### src/rtl/axis_broadcast_pkg.sv
// ============================================================================
// Module      : axis_broadcast_pkg
// Description : Shared constants and helpers for the AXI-Stream broadcaster.
//               MAX_PORTS   - largest legal N_PORTS
//               DROP_CNT_W  - width of the forced-release counter
//               port_lsb()  - bit offset of a port's tdata slice
// Revision    : 1.0 - initial release
// ============================================================================
`default_nettype none

package axis_broadcast_pkg;

  localparam int MAX_PORTS  = 8;
  localparam int DROP_CNT_W = 16;

  // Lowest bit index of port 'port' inside the flattened m_axis_tdata bus.
  function automatic int unsigned port_lsb(input int unsigned port,
                                           input int unsigned width);
    return port * width;
  endfunction

endpackage

`default_nettype wire

### src/rtl/axis_broadcast_stall_timer.sv
// ============================================================================
// Module      : axis_broadcast_stall_timer
// Description : Watchdog for the broadcaster. Counts cycles in which a beat is
//               held with no new acceptance; after STALL_LIMIT such cycles it
//               forces release of the held beat and bumps a saturating
//               drop counter. Only built with AXIS_BROADCAST_DROP_EN.
// Ports       : clk           in   stream clock
//               rst           in   asynchronous active-low reset
//               stalled       in   beat held and no accept this cycle
//               accept        in   input handshake this cycle
//               force_release out  clear all pending ports on next edge
//               drop_count    out  saturating count of forced releases
// Revision    : 1.0 - initial release
// ============================================================================
`default_nettype none

module axis_broadcast_stall_timer
  import axis_broadcast_pkg::*;
#(
  parameter int STALL_LIMIT = 1024
) (
  input  logic                  clk,
  input  logic                  rst,
  input  logic                  stalled,
  input  logic                  accept,
  output logic                  force_release,
  output logic [DROP_CNT_W-1:0] drop_count
);

  localparam int c_CNT_W = (STALL_LIMIT > 2) ? $clog2(STALL_LIMIT) : 1;
  localparam logic [c_CNT_W-1:0] c_LIMIT_M1 = c_CNT_W'(STALL_LIMIT - 1);

  logic [c_CNT_W-1:0]    stall_cnt_q, stall_cnt_d;
  logic [DROP_CNT_W-1:0] drop_cnt_q,  drop_cnt_d;

  // The counter value c means c stalled edges have elapsed since accept, so
  // the release lands on the STALL_LIMIT-th edge after the accept.
  assign force_release = stalled && (stall_cnt_q == c_LIMIT_M1);
  assign drop_count    = drop_cnt_q;

  always_comb begin
    stall_cnt_d = stall_cnt_q;
    drop_cnt_d  = drop_cnt_q;
    if (accept || force_release) begin
      stall_cnt_d = '0;
    end else if (stalled) begin
      stall_cnt_d = stall_cnt_q + c_CNT_W'(1);
    end
    if (force_release && (drop_cnt_q != '1)) begin
      drop_cnt_d = drop_cnt_q + DROP_CNT_W'(1);
    end
  end

  always_ff @(posedge clk or negedge rst) begin
    if (!rst) begin
      stall_cnt_q <= '0;
      drop_cnt_q  <= '0;
    end else begin
      stall_cnt_q <= stall_cnt_d;
      drop_cnt_q  <= drop_cnt_d;
    end
  end

endmodule

`default_nettype wire

### src/rtl/axis_broadcast.sv
// ============================================================================
// Module      : axis_broadcast
// Description : Lossless AXI-Stream 1:N broadcaster. An accepted beat is held
//               until every port enabled at acceptance has handshaken it;
//               ports complete independently. Optional feature macro
//               AXIS_BROADCAST_DROP_EN adds a stall watchdog that force-
//               releases a wedged beat and exposes drop_count.
// Ports       : clk                in   stream clock
//               rst                in   asynchronous active-low reset
//               s_axis_data_tdata  in   input beat
//               s_axis_data_tvalid in   input valid
//               s_axis_data_tready out  input ready (combinational)
//               port_en            in   per-port enable, sampled on accept
//               m_axis_tdata       out  port i at bits [i*W +: W]
//               m_axis_tvalid      out  per-port valid
//               m_axis_tready      in   per-port ready
//               drop_count         out  forced releases (macro only)
// Revision    : 1.0 - initial release
// ============================================================================
`default_nettype none

module axis_broadcast
  import axis_broadcast_pkg::*;
#(
  parameter int AXIS_TDATA_WIDTH = 32,
  parameter int N_PORTS          = 4,
  parameter int STALL_LIMIT      = 1024
) (
  input  logic                          clk,
  input  logic                          rst,
  input  logic [AXIS_TDATA_WIDTH-1:0]   s_axis_data_tdata,
  input  logic                          s_axis_data_tvalid,
  output logic                          s_axis_data_tready,
  input  logic [N_PORTS-1:0]            port_en,
  output logic [N_PORTS*AXIS_TDATA_WIDTH-1:0] m_axis_tdata,
  output logic [N_PORTS-1:0]            m_axis_tvalid,
  input  logic [N_PORTS-1:0]            m_axis_tready
`ifdef AXIS_BROADCAST_DROP_EN
  ,
  output logic [DROP_CNT_W-1:0]         drop_count
`endif
);

  if ((N_PORTS < 1) || (N_PORTS > MAX_PORTS)) begin : g_bad_ports
    $error("axis_broadcast: N_PORTS out of range");
  end

  logic [AXIS_TDATA_WIDTH-1:0] data_q, data_d;
  logic [N_PORTS-1:0]          pending_q, pending_d;
  logic [N_PORTS-1:0]          done;
  logic                        accept;
  logic                        s_ready;

  // tvalid mirrors pending_q, so a port's handshake only needs its tready.
  assign done    = pending_q & m_axis_tready;
  // Ready as soon as the last outstanding port handshakes this cycle, which
  // allows back-to-back beats; forced low while reset is asserted.
  assign s_ready = rst & ((pending_q & ~done) == '0);
  assign accept  = s_axis_data_tvalid & s_ready;

  assign s_axis_data_tready = s_ready;
  assign m_axis_tvalid      = pending_q;

  for (genvar gi = 0; gi < N_PORTS; gi++) begin : g_port
    assign m_axis_tdata[port_lsb(gi, AXIS_TDATA_WIDTH) +: AXIS_TDATA_WIDTH] = data_q;
  end

`ifdef AXIS_BROADCAST_DROP_EN
  logic force_release;
  logic stalled;

  assign stalled = (pending_q != '0) & ~accept;

  axis_broadcast_stall_timer #(
    .STALL_LIMIT (STALL_LIMIT)
  ) u_stall_timer (
    .clk           (clk),
    .rst           (rst),
    .stalled       (stalled),
    .accept        (accept),
    .force_release (force_release),
    .drop_count    (drop_count)
  );
`else
  logic unused_stall_cfg;
  assign unused_stall_cfg = ^STALL_LIMIT;
`endif

  always_comb begin
    data_d    = data_q;
    pending_d = pending_q & ~done;
    if (accept) begin
      // port_en == 0 leaves pending_d at zero: the beat is silently consumed.
      data_d    = s_axis_data_tdata;
      pending_d = port_en;
    end
`ifdef AXIS_BROADCAST_DROP_EN
    else if (force_release) begin
      pending_d = '0;
    end
`endif
  end

  always_ff @(posedge clk or negedge rst) begin
    if (!rst) begin
      data_q    <= '0;
      pending_q <= '0;
    end else begin
      data_q    <= data_d;
      pending_q <= pending_d;
    end
  end

endmodule

`default_nettype wire

### config.mk
export PLATFORM = asap7
export DESIGN_NAME = axis_broadcast
export DESIGN_NICKNAME = d
export VERILOG_FILES = /design/src/rtl/axis_broadcast_pkg.sv /design/src/rtl/axis_broadcast_stall_timer.sv /design/src/rtl/axis_broadcast.sv
export SDC_FILE = /design/constraint.sdc
export NUM_CORES = 1
export LEC_CHECK = 0
export BUFFER_PORTS_ARGS = -buffer_cell BUFx4_ASAP7_75t_R
export CAP_MARGIN = 5
export CORE_ASPECT_RATIO = 0.9
export CORE_MARGIN = 1.2
export CORE_UTILIZATION = 47
export CORNER = BC
export CTS_CLUSTER_SIZE = 24
export DETAILED_ROUTE_END_ITERATION = 6
export GPL_TIMING_DRIVEN = 0
export MAX_ROUTING_LAYER = M5
export PLACE_DENSITY = 0.88
export SYNTH_ARGS = -nofsm -noshare
export SYNTH_HDL_FRONTEND = slang
export SYNTH_SLANG_ARGS = --single-unit
### constraint.sdc
# times in ps, capacitances in fF
create_clock -name clk -period 410 [get_ports clk]
set_clock_uncertainty 5 [all_clocks]
set_input_delay 20.5 -clock clk [delete_from_list [all_inputs] [get_ports clk]]
set_output_delay 20.5 -clock clk [all_outputs]
set_load 2 [all_outputs]
## Word level (Yosys, flattened, before mapping)

Cells that the tools add are included.

| cells by class | value |
|---|---|
| reductions and logical operators | 1 |
| bitwise operators | 5 |
| mux-type cells | 1 |

Operator list:

| cell | number |
|---|---|
| $and 4x4->4 | 2 |
| $logic_not 4->1 | 1 |
| $mux 4 | 1 |
| $not 4->4 | 1 |
| $and 1x1->1 | 2 |

| word-level totals | value |
|---|---|
| bits of input ports | 43 |
| output and inout bits | 133 |
| flip-flop bits (word level) | 36 |

## Depth between registers and ports, before layout

Gate-level depths: netlist of run 1.

| depth | value |
|---|---|
| word-level depth | 7 |
| gate-level depth with buffers | 4 |
| depth with buffers taken out | 3 |

## Least setup slack after synthesis of run 1

Ideal clock, no wire load.

| path | value |
|---|---|
| kind | register -> output |
| start | register pending_q[0], in the netlist m_axis_tvalid[0] |
| end | output s_axis_data_tready |
| data arrival time | 124.9 ps |
| cell stages (with the launch flop) | 5 |
| setup slack | 259.6 ps |
| path buffers | 1 |
| path through | DFFASRHQNx1 OAI22x1 BUFx2 OR3x1 INVx1 |

| between the ends | value |
|---|---|
| longest elaborated chain between the ends | 5 |

RTL lines:

| what | line | source |
|---|---|---|
| start, declared | axis_broadcast.sv:49 | `logic [N_PORTS-1:0] pending_q, pending_d;` |
| start signal, assigned | axis_broadcast.sv:110 | `pending_q <= pending_d;` |
| $and 4x4->4 | axis_broadcast.sv:55 | `assign done = pending_q & m_axis_tready;` |
| $not 4->4 | axis_broadcast.sv:58 | `assign s_ready = rst & ((pending_q & ~done) == '0);` |
| $and 4x4->4 (*) | axis_broadcast.sv:58 |  |
| $logic_not 4->1 (*) | axis_broadcast.sv:58 |  |
| $and 1x1->1 (*) | axis_broadcast.sv:58 |  |
| end, declared | axis_broadcast.sv:33 | `output logic s_axis_data_tready,` |

Every way passes the cells marked *; elsewhere a longest branch is shown, timed or not.

## Worst setup path in the final report of run 1

| path | value |
|---|---|
| start | register pending_q[3], in the netlist m_axis_tvalid[3] |
| end | output s_axis_data_tready |

Same word-level chain as after synthesis.

==> results of run 1 <==
final cells by class:
class | count | share of cell area, %
Buffer | 108 | 15.0
Clock buffer | 8 | 1.27
Inverter | 42 | 3.41
Multi-Input combinational cell | 73 | 14.5
Sequential cell | 36 | 25.3
Tap cell | 56 | 3.03
Tie cell | 36 | 2.92
Timing Repair Buffer | 186 | 34.6
final timing paths:
path                                            startpoint                    endpoint  slack (ps)
worst max register to register  m_axis_tvalid[1]$_DFF_PN0_       data_q[2]$_DFFE_PN0P_         246
worst max-delay path            m_axis_tvalid[3]$_DFF_PN0_          s_axis_data_tready         192
worst min register to register      data_q[14]$_DFFE_PN0P_      data_q[14]$_DFFE_PN0P_          50
worst min-delay path                                   rst      data_q[28]$_DFFE_PN0P_           9
max in group asynchronous                              rst      data_q[25]$_DFFE_PN0P_         350
min in group clk                          m_axis_tready[1]  m_axis_tvalid[1]$_DFF_PN0_           9
worst max-delay path: cells and delay by family (launching register included):
family                 cells  cell delay, ps
buffers and inverters      3              55
flip-flops                 1              49
AND/OR/NAND/NOR            1              23
AO/OA/AOI/OAI              1              26
layout by cell type, fill, tap and decap left out:
cell / instances
AO22x1: 4
BUFx4: 175
OR4x1: 32
OA21x2: 32
INVx1: 42
NAND2x1: 1
BUFx2: 123
TIEHIx1: 36
NOR3x2: 1
BUFx8: 1
BUFx6f: 3
OAI22x1: 2
OR3x1: 1
DFFASRHQNx1: 36
flip-flops by register name, summed over array words and instances, names as in the netlist:
register	count
data_q	32
m_axis_tvalid	4
power by group through the flow:
stage | Sequential [W] | Combinational [W] | Clock (W)
3_5_place_dp | 0.000173 | 0.000487 | 0
4_1_cts | 0.000169 | 0.000491 | 0.0000755
6_report | 0.000169 | 0.000486 | 0.0000754
3_3_place_gp | 0.000172 | 0.000482 | 0
5_1_grt | 0.000170 | 0.000507 | 0.0000796
2_1_floorplan | 0.000171 | 0.000246 | 0
routing by layer:
layer	track usage, %	vias up	part of all wire, %	wire, um
M7	-	-	0	0
M2	20.7	1488	34	309
M4	5.19	106	12	109
M6	-	0	0	0
M5	6.51	0	11	102
M3	17.8	287	43	393
M1	-	1157	-	-
kinds of logic after synthesis:
family,count (synthesis)
and+or+nand+nor,35
DFF,36
buffers and inverters,150
AOI/OAI and AO/OA,38
other,1
per-stage QoR:
step	setup WS, ps	total power [W]
floorplan	260	0.000417
global placement	225	0.000654
CTS	192	0.000736
detailed placement	223	0.000660
finish	192	0.000730
global route	185	0.000757
==> parameters.txt, run 1 <==
Parameter                              Value

Power
  Portion of total power attributed to the clock network    between 10% and 20%
  Power density normalized to cell area    roughly 14000 mW/mm^2
  Proportion of power drawn by flip-flops and latches    a little under a quarter
  Net switching power    approximately 0.00024 W
  Internal Dissipation    around 0.0005 W
  VDD IR max    slightly below 3 mV
  Combinational cell fraction of total power    between 60 and 70%
  Switching share of total power    33.1%
  Reported leakage power    roughly 32 nW

Worst setup path
  Endpoint class of the critical path    output pin
  Ordered cell list for the critical path    OAI22x1 -> BUFx2 -> OR3x1 -> INVx1 -> BUFx4
  Setup CP Type    reg -> out
  Required time worst endpoint    ~380 ps
  Worst r2r path cells    4
  Slowest cell delay on critical path    49 ps
  Startpoint Class    register
  Maximum fanout along the worst path    10
  Arrival time reported for the critical path endpoint    roughly 190 ps
  Cell type of the slowest stage on the worst timing path    DFFASRHQNx1

Timing
  Fin Hold WS    8.92 ps
  Sum Neg Setup Slack    0 ps
  Ratio of final minimum period to clock period    approximately 53%
  Minimum period implied by the final worst setup slack    around 220 ps
  Final Hold Vio Count    0
  Worst relative slew slack    between 70% and 80%
  Unrepaired setup endpoints after global routing    false
  Worst-Margin Slew    approximately 71 ps
  FMAX    roughly 4600 MHz
  Slew Viols, Final    0
  Setup-failing EPs final    0

Route
  Detailed-route DRC error count    0
  Via Count    about 3000
  Pre-Repair DR Iteration Count    4
  DR iter-0 viols    39
  Post-route antenna net violation count    0
  Routed WL per cell    roughly 1.7 um
  Vias per std cell    ~5.6
  Sum of routed wire length over all layers    roughly 920 um

Run
  Max-cap viol count    0

Clock network
  Clock sink count    36
  CTS tree    done
  Clock Path Buffers    2
  Clock transition at the register clock pins on the worst setup and hold paths after CTS    about 23 ps
  Master cell of the clock root buffer    BUFx2
  Inserted Clock Buffers    5
  Clock latency on the worst-skew pair    38 ps
  CTS H-tree lvls    2
  Hold-fix buffer count after cts    11
  Post-CTS Repair Setup Buffers    0
  CTS-repair resized insts    0

Status
  Run status    completed

Synth
  Synthesized instance count    260
  Most frequent cell after synthesis    BUFx2
  Number of warnings issued by yosys    1
  Netlist area before placement    approximately 31 um^2
  Library cell with the largest summed area after synthesis    DFFASRHQNx1
  Proportion of synthesized chip area in sequential cells    a little over two fifths
  Async set-or-reset flop fraction in the synthesized netlist    100%
  Adder and majority cell fraction of the synthesized area    0%
  Unique masters post-synth    12
  Share of the synthesized netlist area taken by xor and xnor gates    0%
  Complex-gate fraction of the synthesized area    13.0%
  Synth Register Bits    36
  Leading post-synthesis cells by instance count    105 x BUFx2, 42 x INVx1, 36 x DFFASRHQNx1
  Biggest area contributors in the synthesized netlist    DFFASRHQNx1 43%, BUFx2 24%, OA21x2 10%, OR4x1 10%, INVx1 5.8%
  Share of Yosys cell area claimed by the top area cell type    a little over two fifths
  Primary flip-flop cell chosen by synthesis mapping    DFFASRHQNx1
  Dominant combinational cell family by area after synthesis    buffers and inverters
  Simple-gate area share of the yosys netlist    a little under an eighth
  Mean cell area of the mapped netlist    0.121 um^2

Place
  Cell total after placement    ~530
  DP Area    approximately 52 um^2
  Dpl hpwl    roughly 770 um
  Buffers on Ports    around 180
  Routability congestion estimate from global placement    slightly below 0.6

Layout
  Filler Cells Inserted    roughly 330
  Number of nets in the layout    ~530
  Non-filler cells in the finished layout    545
  Layout area overhead    71.6%
  Area occupied by multi-input gates    between 7 and 8 um^2
  Fraction of layout instances using a drive strength above 1    between 60% and 70%
  Area of all placed cells without fillers    around 54 um^2
  Number of antenna diodes    0
  Area of all sequential standard cells    between 10 and 15 um^2
  Final design utilization    a little over four fifths

GRT
  Wire length of the first global-routing pass    between 1 and 1.5 mm
  Overall fraction of global-route tracks in use    about an eighth
  Gr ovfl total    0
  Vias in the first global route    2902
  Pin count of the biggest net entering global routing    34

Worst hold path
  Classification of the worst-slack hold path    in -> async

Floorplanning
  Vertical extent of the die    around 10 um
  I/O pins    around 180
  Initial core utilization    48.7%
  Die Span X    11.0 um
  Area of the die    between 100 and 150 um^2
  Placement row count    28
  Core footprint    ~65 um^2
Power figures use the tool's default switching activity.
==> run 2: changes to the inputs <==
--- a/config.mk
+++ b/config.mk
@@ -9,13 +9,13 @@
 export CAP_MARGIN = 5
 export CORE_ASPECT_RATIO = 0.9
 export CORE_MARGIN = 1.2
-export CORE_UTILIZATION = 47
+export CORE_UTILIZATION = 39
 export CORNER = BC
 export CTS_CLUSTER_SIZE = 24
 export DETAILED_ROUTE_END_ITERATION = 6
 export GPL_TIMING_DRIVEN = 0
 export MAX_ROUTING_LAYER = M5
-export PLACE_DENSITY = 0.88
+export PLACE_DENSITY = 0.78
 export SYNTH_ARGS = -nofsm -noshare
 export SYNTH_HDL_FRONTEND = slang
 export SYNTH_SLANG_ARGS = --single-unit
==> constraint.sdc (replaced) <==
# times in ps, capacitances in fF
create_clock -name clk -period 200 [get_ports clk]
set_clock_uncertainty 5 [all_clocks]
set_input_delay 10 -clock clk [delete_from_list [all_inputs] [get_ports clk]]
set_output_delay 10 -clock clk [all_outputs]
set_load 2 [all_outputs]
==> parameters.txt, run 2 (synthesis results as in run 1) <==
Parameter                              Value

Status
  Run status    completed

Clock network
  CTS tree    done
  CTS H-tree lvls    2 (unchanged)
  CTS-repair resized insts    0 (unchanged)
  Clock sink count    36 (unchanged)
  Clock transition at the register clock pins on the worst setup and hold paths after CTS    24 ps (about the same)
  Master cell of the clock root buffer    BUFx2
  Inserted Clock Buffers    5 (unchanged)
  Clock latency on the worst-skew pair    38 ps (about the same)
  Clock Path Buffers    2 (unchanged)

Run
  Max-cap viol count    0 (unchanged)

Worst hold path
  Classification of the worst-slack hold path    in -> reg
  Start point of the worst min-delay path    s_axis_data_tdata[31]
  WHS Endpoint    data_q[31]$_DFFE_PN0P_
  Number of cells traversed by the worst hold path    3

Layout
  Filler Cells Inserted    425 (+29%)
  Final design utilization    72.6% (-11 points)
  Area of all placed cells without fillers    55.3 um^2 (+2.5%)
  Area of all sequential standard cells    13.6 um^2 (unchanged)
  Flip-flop count of the largest register, all copies and words added    32 (unchanged)
  Number of antenna diodes    0 (unchanged)
  Number of nets in the layout    547 (+3.0%)
  Fraction of layout instances using a drive strength above 1    69.4% (+0.94 points)
  Commonest non-fill, non-tap cells in the layout    175 x BUFx4, 135 x BUFx2, 42 x INVx1, 36 x DFFASRHQNx1, 36 x TIEHIx1
  Layout area overhead    75.9%
  Leading cell type in the layout, fill and taps excluded    BUFx4
  Area occupied by multi-input gates    7.81 um^2 (unchanged)
  Register with the highest flop count    data_q

Timing
  Worst relative slew slack    59.9% (-18 points)
  Unrepaired setup endpoints after global routing    false
  Sum Neg Setup Slack    0 ps (unchanged)
  Worst path setup slack after routing    10.3 ps (-182 ps)
  Setup-failing EPs final    0 (unchanged)
  Final Hold Vio Count    0 (unchanged)
  FMAX    5270 MHz
  Ratio of final minimum period to clock period    approximately 95%
  Minimum period implied by the final worst setup slack    190 ps
  Slew Viols, Final    0 (unchanged)
  Fin Hold WS    1.33 ps (-7.59 ps)
  Worst-Margin Slew    128 ps (+57.0 ps)

Route
  M3 routed WL    388 um (-1.3%)
  Vias per std cell    5.40 (-3.1%)
  M4 wire length    136 um (+25%)
  Wl on M2    324 um (+4.9%)
  DR iter-0 viols    86 (+120%)
  Via Count    3047 (+0.30%)
  Sum of routed wire length over all layers    937 um (+2.4%)
  Detailed-route DRC error count    0 (unchanged)
  Pre-Repair DR Iteration Count    4 (unchanged)
  Routed WL per cell    1.66 um (-1.0%)
  Post-route antenna net violation count    0 (unchanged)

Place
  DP Area    52.6 um^2 (+0.22%)
  Routability congestion estimate from global placement    0.590 (+1.8%)
  Setup WS pre-CTS    22.5 ps (-200 ps)
  Buffers on Ports    175 (unchanged)
  Dpl hpwl    758 um (-2.1%)

GRT
  Pin count of the biggest net entering global routing    37 (+8.8%)
  Vias in the first global route    2953 (+1.8%)
  Overall fraction of global-route tracks in use    11.2% (-1.9 points)
  Gr ovfl total    0 (unchanged)
  Wire length of the first global-routing pass    1.43 mm (-0.42%)

Worst setup path
  Required time worst endpoint    185 ps (-200 ps)
  Endpoint class of the critical path    output pin
  Slowest cell delay on critical path    49 ps (about the same)
  Origin of the critical flop-to-flop path    m_axis_tvalid[2]$_DFF_PN0_
  Setup CP Type    reg -> out
  Worst r2r path cells    5 (+1)
  Register-to-Register Setup Slack    34 ps (-212 ps)
  Cell type of the slowest stage on the worst timing path    DFFASRHQNx1
  Startpoint Class    register
  Arrival time reported for the critical path endpoint    175 ps (-18 ps)
  Maximum fanout along the worst path    10 (unchanged)
  Ordered cell list for the critical path    OAI22x1 -> BUFx2 -> OR3x1 -> INVx1 -> BUFx4
  R2R Path End    data_q[12]$_DFFE_PN0P_

Power
  Reported leakage power    33.2 nW (+2.6%)
  VDD IR max    6.43 mV (+120%)
  Power density normalized to cell area    27400 mW/mm^2 (+100%)

Floorplanning
  Initial core utilization    41.3% (-7.4 points)
  Core footprint    76.1 um^2 (+18%)
  Placement row count    30 (+7.1%)
  I/O pins    176 (unchanged)
  Die Span X    11.9 um (+7.6%)
  Vertical extent of the die    10.9 um (+7.5%)
  Area of the die    130 um^2 (+16%)
run 2: power by group:
part	switching, W	internal [W]	total (W)
clock network	0.0000868	0.0000785	0.000165
registers	0.0000190	0.000327	0.000346
logic	0.000392	0.000612	0.00100
total	0.000498	0.00102	0.00152
run 2: through the flow:
stage	power, W	std cells
6_report	0.00152	564
5_1_grt	0.00157	564
4_1_cts	0.00152	557
3_5_place_dp	0.00135	530
3_3_place_gp	0.00134	530
2_1_floorplan	0.000855	295
run 2: layout make-up:
type	instances	share of cell area [%]
timing repair buffer	202	35.9
sequential	36	24.7
buffer	108	14.6
multi-input combinational	73	14.1
inverter	42	3.32
tap	60	3.16
tie	36	2.85
clock buffer	7	1.29
run 2: metal layers:
metal | track usage, % | part of all wire, % | vias to the layer above
M7 | - | 0 | -
M6 | - | 0 | 0
M5 | 4.85 | 9.4 | 0
M4 | 5.35 | 15 | 92
M3 | 15.0 | 41 | 249
M2 | 17.8 | 35 | 1518
M1 | - | - | 1188
run 2: worst max-delay path by stage:
stage                                     startpoint                     end  slack [ps]  cells after the start
final                     m_axis_tvalid[3]$_DFF_PN0_      s_axis_data_tready          10                      5
after global routing      m_axis_tvalid[3]$_DFF_PN0_      s_axis_data_tready           3                      5
after CTS                 m_axis_tvalid[3]$_DFF_PN0_      s_axis_data_tready          11                      5
after detailed placement                         rst  data_q[13]$_DFFE_PN0P_          23                      5
after global placement                           rst   data_q[0]$_DFFE_PN0P_          24                      5
after floorplan           m_axis_tvalid[1]$_DFF_PN0_  data_q[18]$_DFFE_PN0P_          54                      4
run 2: worst max-delay path, delay by kind of cell (launching register included):
kind	cells	cell delay (ps)
AOI/OAI and AO/OA	1	14
buffers and inverters	3	49
DFF	1	49
and+or+nand+nor	1	23
run 2: what timing repair did:
item / CTS / global route
setup buffers: 2 / 0
hold endpoints to repair: 40 / 7
hold buffers: 18 / 7
endpoints found under the setup margin: 1 / 0
==> run 3: changes to the inputs <==
==> constraint.sdc (replaced) <==
# times in ps, capacitances in fF
create_clock -name clk -period 200 [get_ports clk]
set_clock_uncertainty 5 [all_clocks]
set_input_delay 30 -clock clk [delete_from_list [all_inputs] [get_ports clk]]
set_output_delay 30 -clock clk [all_outputs]
set_load 2 [all_outputs]
==> parameters.txt, run 3 (synthesis results as in run 1) <==
Parameter                              Value

Clock network
  Clock Path Buffers    2 (unchanged)
  Clock sink count    36 (unchanged)
  CTS tree    done
  Clock latency on the worst-skew pair    38 ps (about the same)
  Master cell of the clock root buffer    BUFx2
  CTS H-tree lvls    2 (unchanged)
  Clock transition at the register clock pins on the worst setup and hold paths after CTS    23 ps (about the same)
  Inserted Clock Buffers    5 (unchanged)

Floorplanning
  I/O pins    176 (unchanged)
  Die Span X    11.9 um (unchanged)
  Area of the die    130 um^2 (unchanged)
  Placement row count    30 (unchanged)
  Vertical extent of the die    10.9 um (unchanged)
  Initial core utilization    41.3% (unchanged)
  Core footprint    76.1 um^2 (unchanged)

Timing
  Worst relative slew slack    74.9% (+15 points)
  Minimum period implied by the final worst setup slack    186 ps (-4.01 ps)
  Slew Viols, Final    0 (unchanged)
  FMAX    5390 MHz (+2.2%)
  Worst-Margin Slew    80.2 ps (-48.1 ps)
  Unrepaired setup endpoints after global routing    false
  Sum Neg Setup Slack    0 ps (unchanged)
  Setup-failing EPs final    0 (unchanged)
  Fin Hold WS    3.02 ps (+1.69 ps)
  Final Hold Vio Count    0 (unchanged)
  Ratio of final minimum period to clock period    92.8% (-2.0 points)

Power
  VDD IR max    6.44 mV (+0.14%)
  Total power of the final layout    0.00150 W (-0.85%)
  Power density normalized to cell area    27900 mW/mm^2 (+1.9%)
  Reported leakage power    32.3 nW (-2.7%)

Run
  Max-cap viol count    0 (unchanged)

Route
  Detailed-route DRC error count    0 (unchanged)
  Vias per std cell    5.49 (+1.7%)
  Post-route antenna net violation count    0 (unchanged)
  DR iter-0 viols    83 (-3.5%)
  Routed WL per cell    1.68 um (+0.99%)
  Via Count    2983 (-2.1%)
  Pre-Repair DR Iteration Count    4 (unchanged)
  Sum of routed wire length over all layers    911 um (-2.8%)

Layout
  Number of antenna diodes    0 (unchanged)
  Flip-flop count of the largest register, all copies and words added    32 (unchanged)
  Number of nets in the layout    526 (-3.8%)
  Leading cell type in the layout, fill and taps excluded    BUFx4
  Layout area overhead    71.1%
  Area of all sequential standard cells    13.6 um^2 (unchanged)
  Area occupied by multi-input gates    7.81 um^2 (unchanged)
  Register with the highest flop count    data_q
  Commonest non-fill, non-tap cells in the layout    175 x BUFx4, 112 x BUFx2, 42 x INVx1, 36 x DFFASRHQNx1, 36 x TIEHIx1
  Fraction of layout instances using a drive strength above 1    68.1% (-1.3 points)
  Filler Cells Inserted    440 (+3.5%)

Worst hold path
  Classification of the worst-slack hold path    in -> reg

GRT
  Wire length of the first global-routing pass    1.39 mm (-2.9%)
  Vias in the first global route    2866 (-2.9%)
  Overall fraction of global-route tracks in use    10.9% (-0.32 points)
  Pin count of the biggest net entering global routing    39 (+5.4%)
  Gr ovfl total    0 (unchanged)

Place
  Dpl hpwl    758 um (unchanged)
  Buffers on Ports    175 (unchanged)
  Routability congestion estimate from global placement    0.590 (unchanged)

Worst setup path
  Required time worst endpoint    165 ps (-20 ps)
  Maximum fanout along the worst path    3 (-7)
  Endpoint class of the critical path    output pin
  Arrival time reported for the critical path endpoint    151 ps (-24 ps)
  Startpoint Class    register
  Setup CP Type    reg -> out

Status
  Run status    completed
[run 3: per-stage QoR]
stage / worst slack, ps / std cells / utilization [%] / instance area, um^2
2_1_floorplan: 40.1 / 295 / - / 33.0
4_1_cts: 13.8 / 540 / 70.4 / 53.6
5_1_grt: 7.22 / 543 / 70.7 / 53.8
3_3_place_gp: 4.27 / 530 / 69.1 / 52.6
3_5_place_dp: 2.55 / 530 / 69.1 / 52.6
6_report: 14.3 / 543 / 70.7 / 53.8
[run 3: worst paths after layout]
kind                       slack (ps)  cells past startpoint                       start                         end
hold / removal                      3                      2                  port_en[3]  m_axis_tvalid[3]$_DFF_PN0_
setup / recovery                   14                      4  m_axis_tvalid[3]$_DFF_PN0_          s_axis_data_tready
setup reg to reg                   31                      5  m_axis_tvalid[3]$_DFF_PN0_      data_q[12]$_DFFE_PN0P_
min in group asynchronous           5                      2                         rst  m_axis_tvalid[0]$_DFF_PN0_
max in group asynchronous         160                      2                         rst      data_q[11]$_DFFE_PN0P_
hold reg to reg                    49                      2       data_q[9]$_DFFE_PN0P_       data_q[9]$_DFFE_PN0P_
[run 3: critical path, cell delays in order (launching register included)]
cell and delay [ps]:
DFFASRHQNx1 48, OAI22x1 17, OR3x1 23, INVx1 6, BUFx4 18
[run 3: layer usage]
| layer | part of all wire, % | routed length [um] | up-vias | track usage [%] |
|---|---|---|---|---|
| M1 | - | - | 1146 | - |
| M2 | 36 | 325 | 1494 | 17.6 |
| M3 | 40 | 365 | 249 | 14.3 |
| M4 | 15 | 133 | 94 | 5.10 |
| M5 | 9.5 | 87 | 0 | 4.97 |
| M6 | 0 | 0 | 0 | - |
| M7 | 0 | 0 | - | - |
[run 3: repair_timing]
action,CTS,global route
gates resized for setup,0,0
endpoints found under the setup margin,1,0
hold buffers,1,3
setup buffers,4,0
endpoints found under the hold margin,20,3
[run 3: cell type report]
type	count	share of cell area (%)
Tap cell	60	3.25
Multi-Input combinational cell	73	14.5
Sequential cell	36	25.4
Timing Repair Buffer	183	34.4
Clock buffer	7	1.33
Tie cell	36	2.93
Inverter	42	3.42
Buffer	106	14.8
[run 3: power breakdown]
group,leakage [nW],switching [W],total [W],internal (W)
logic,27.5,0.000388,0.000994,0.000605
registers,4.35,0.0000190,0.000345,0.000326
clock network,0.522,0.0000852,0.000164,0.0000785
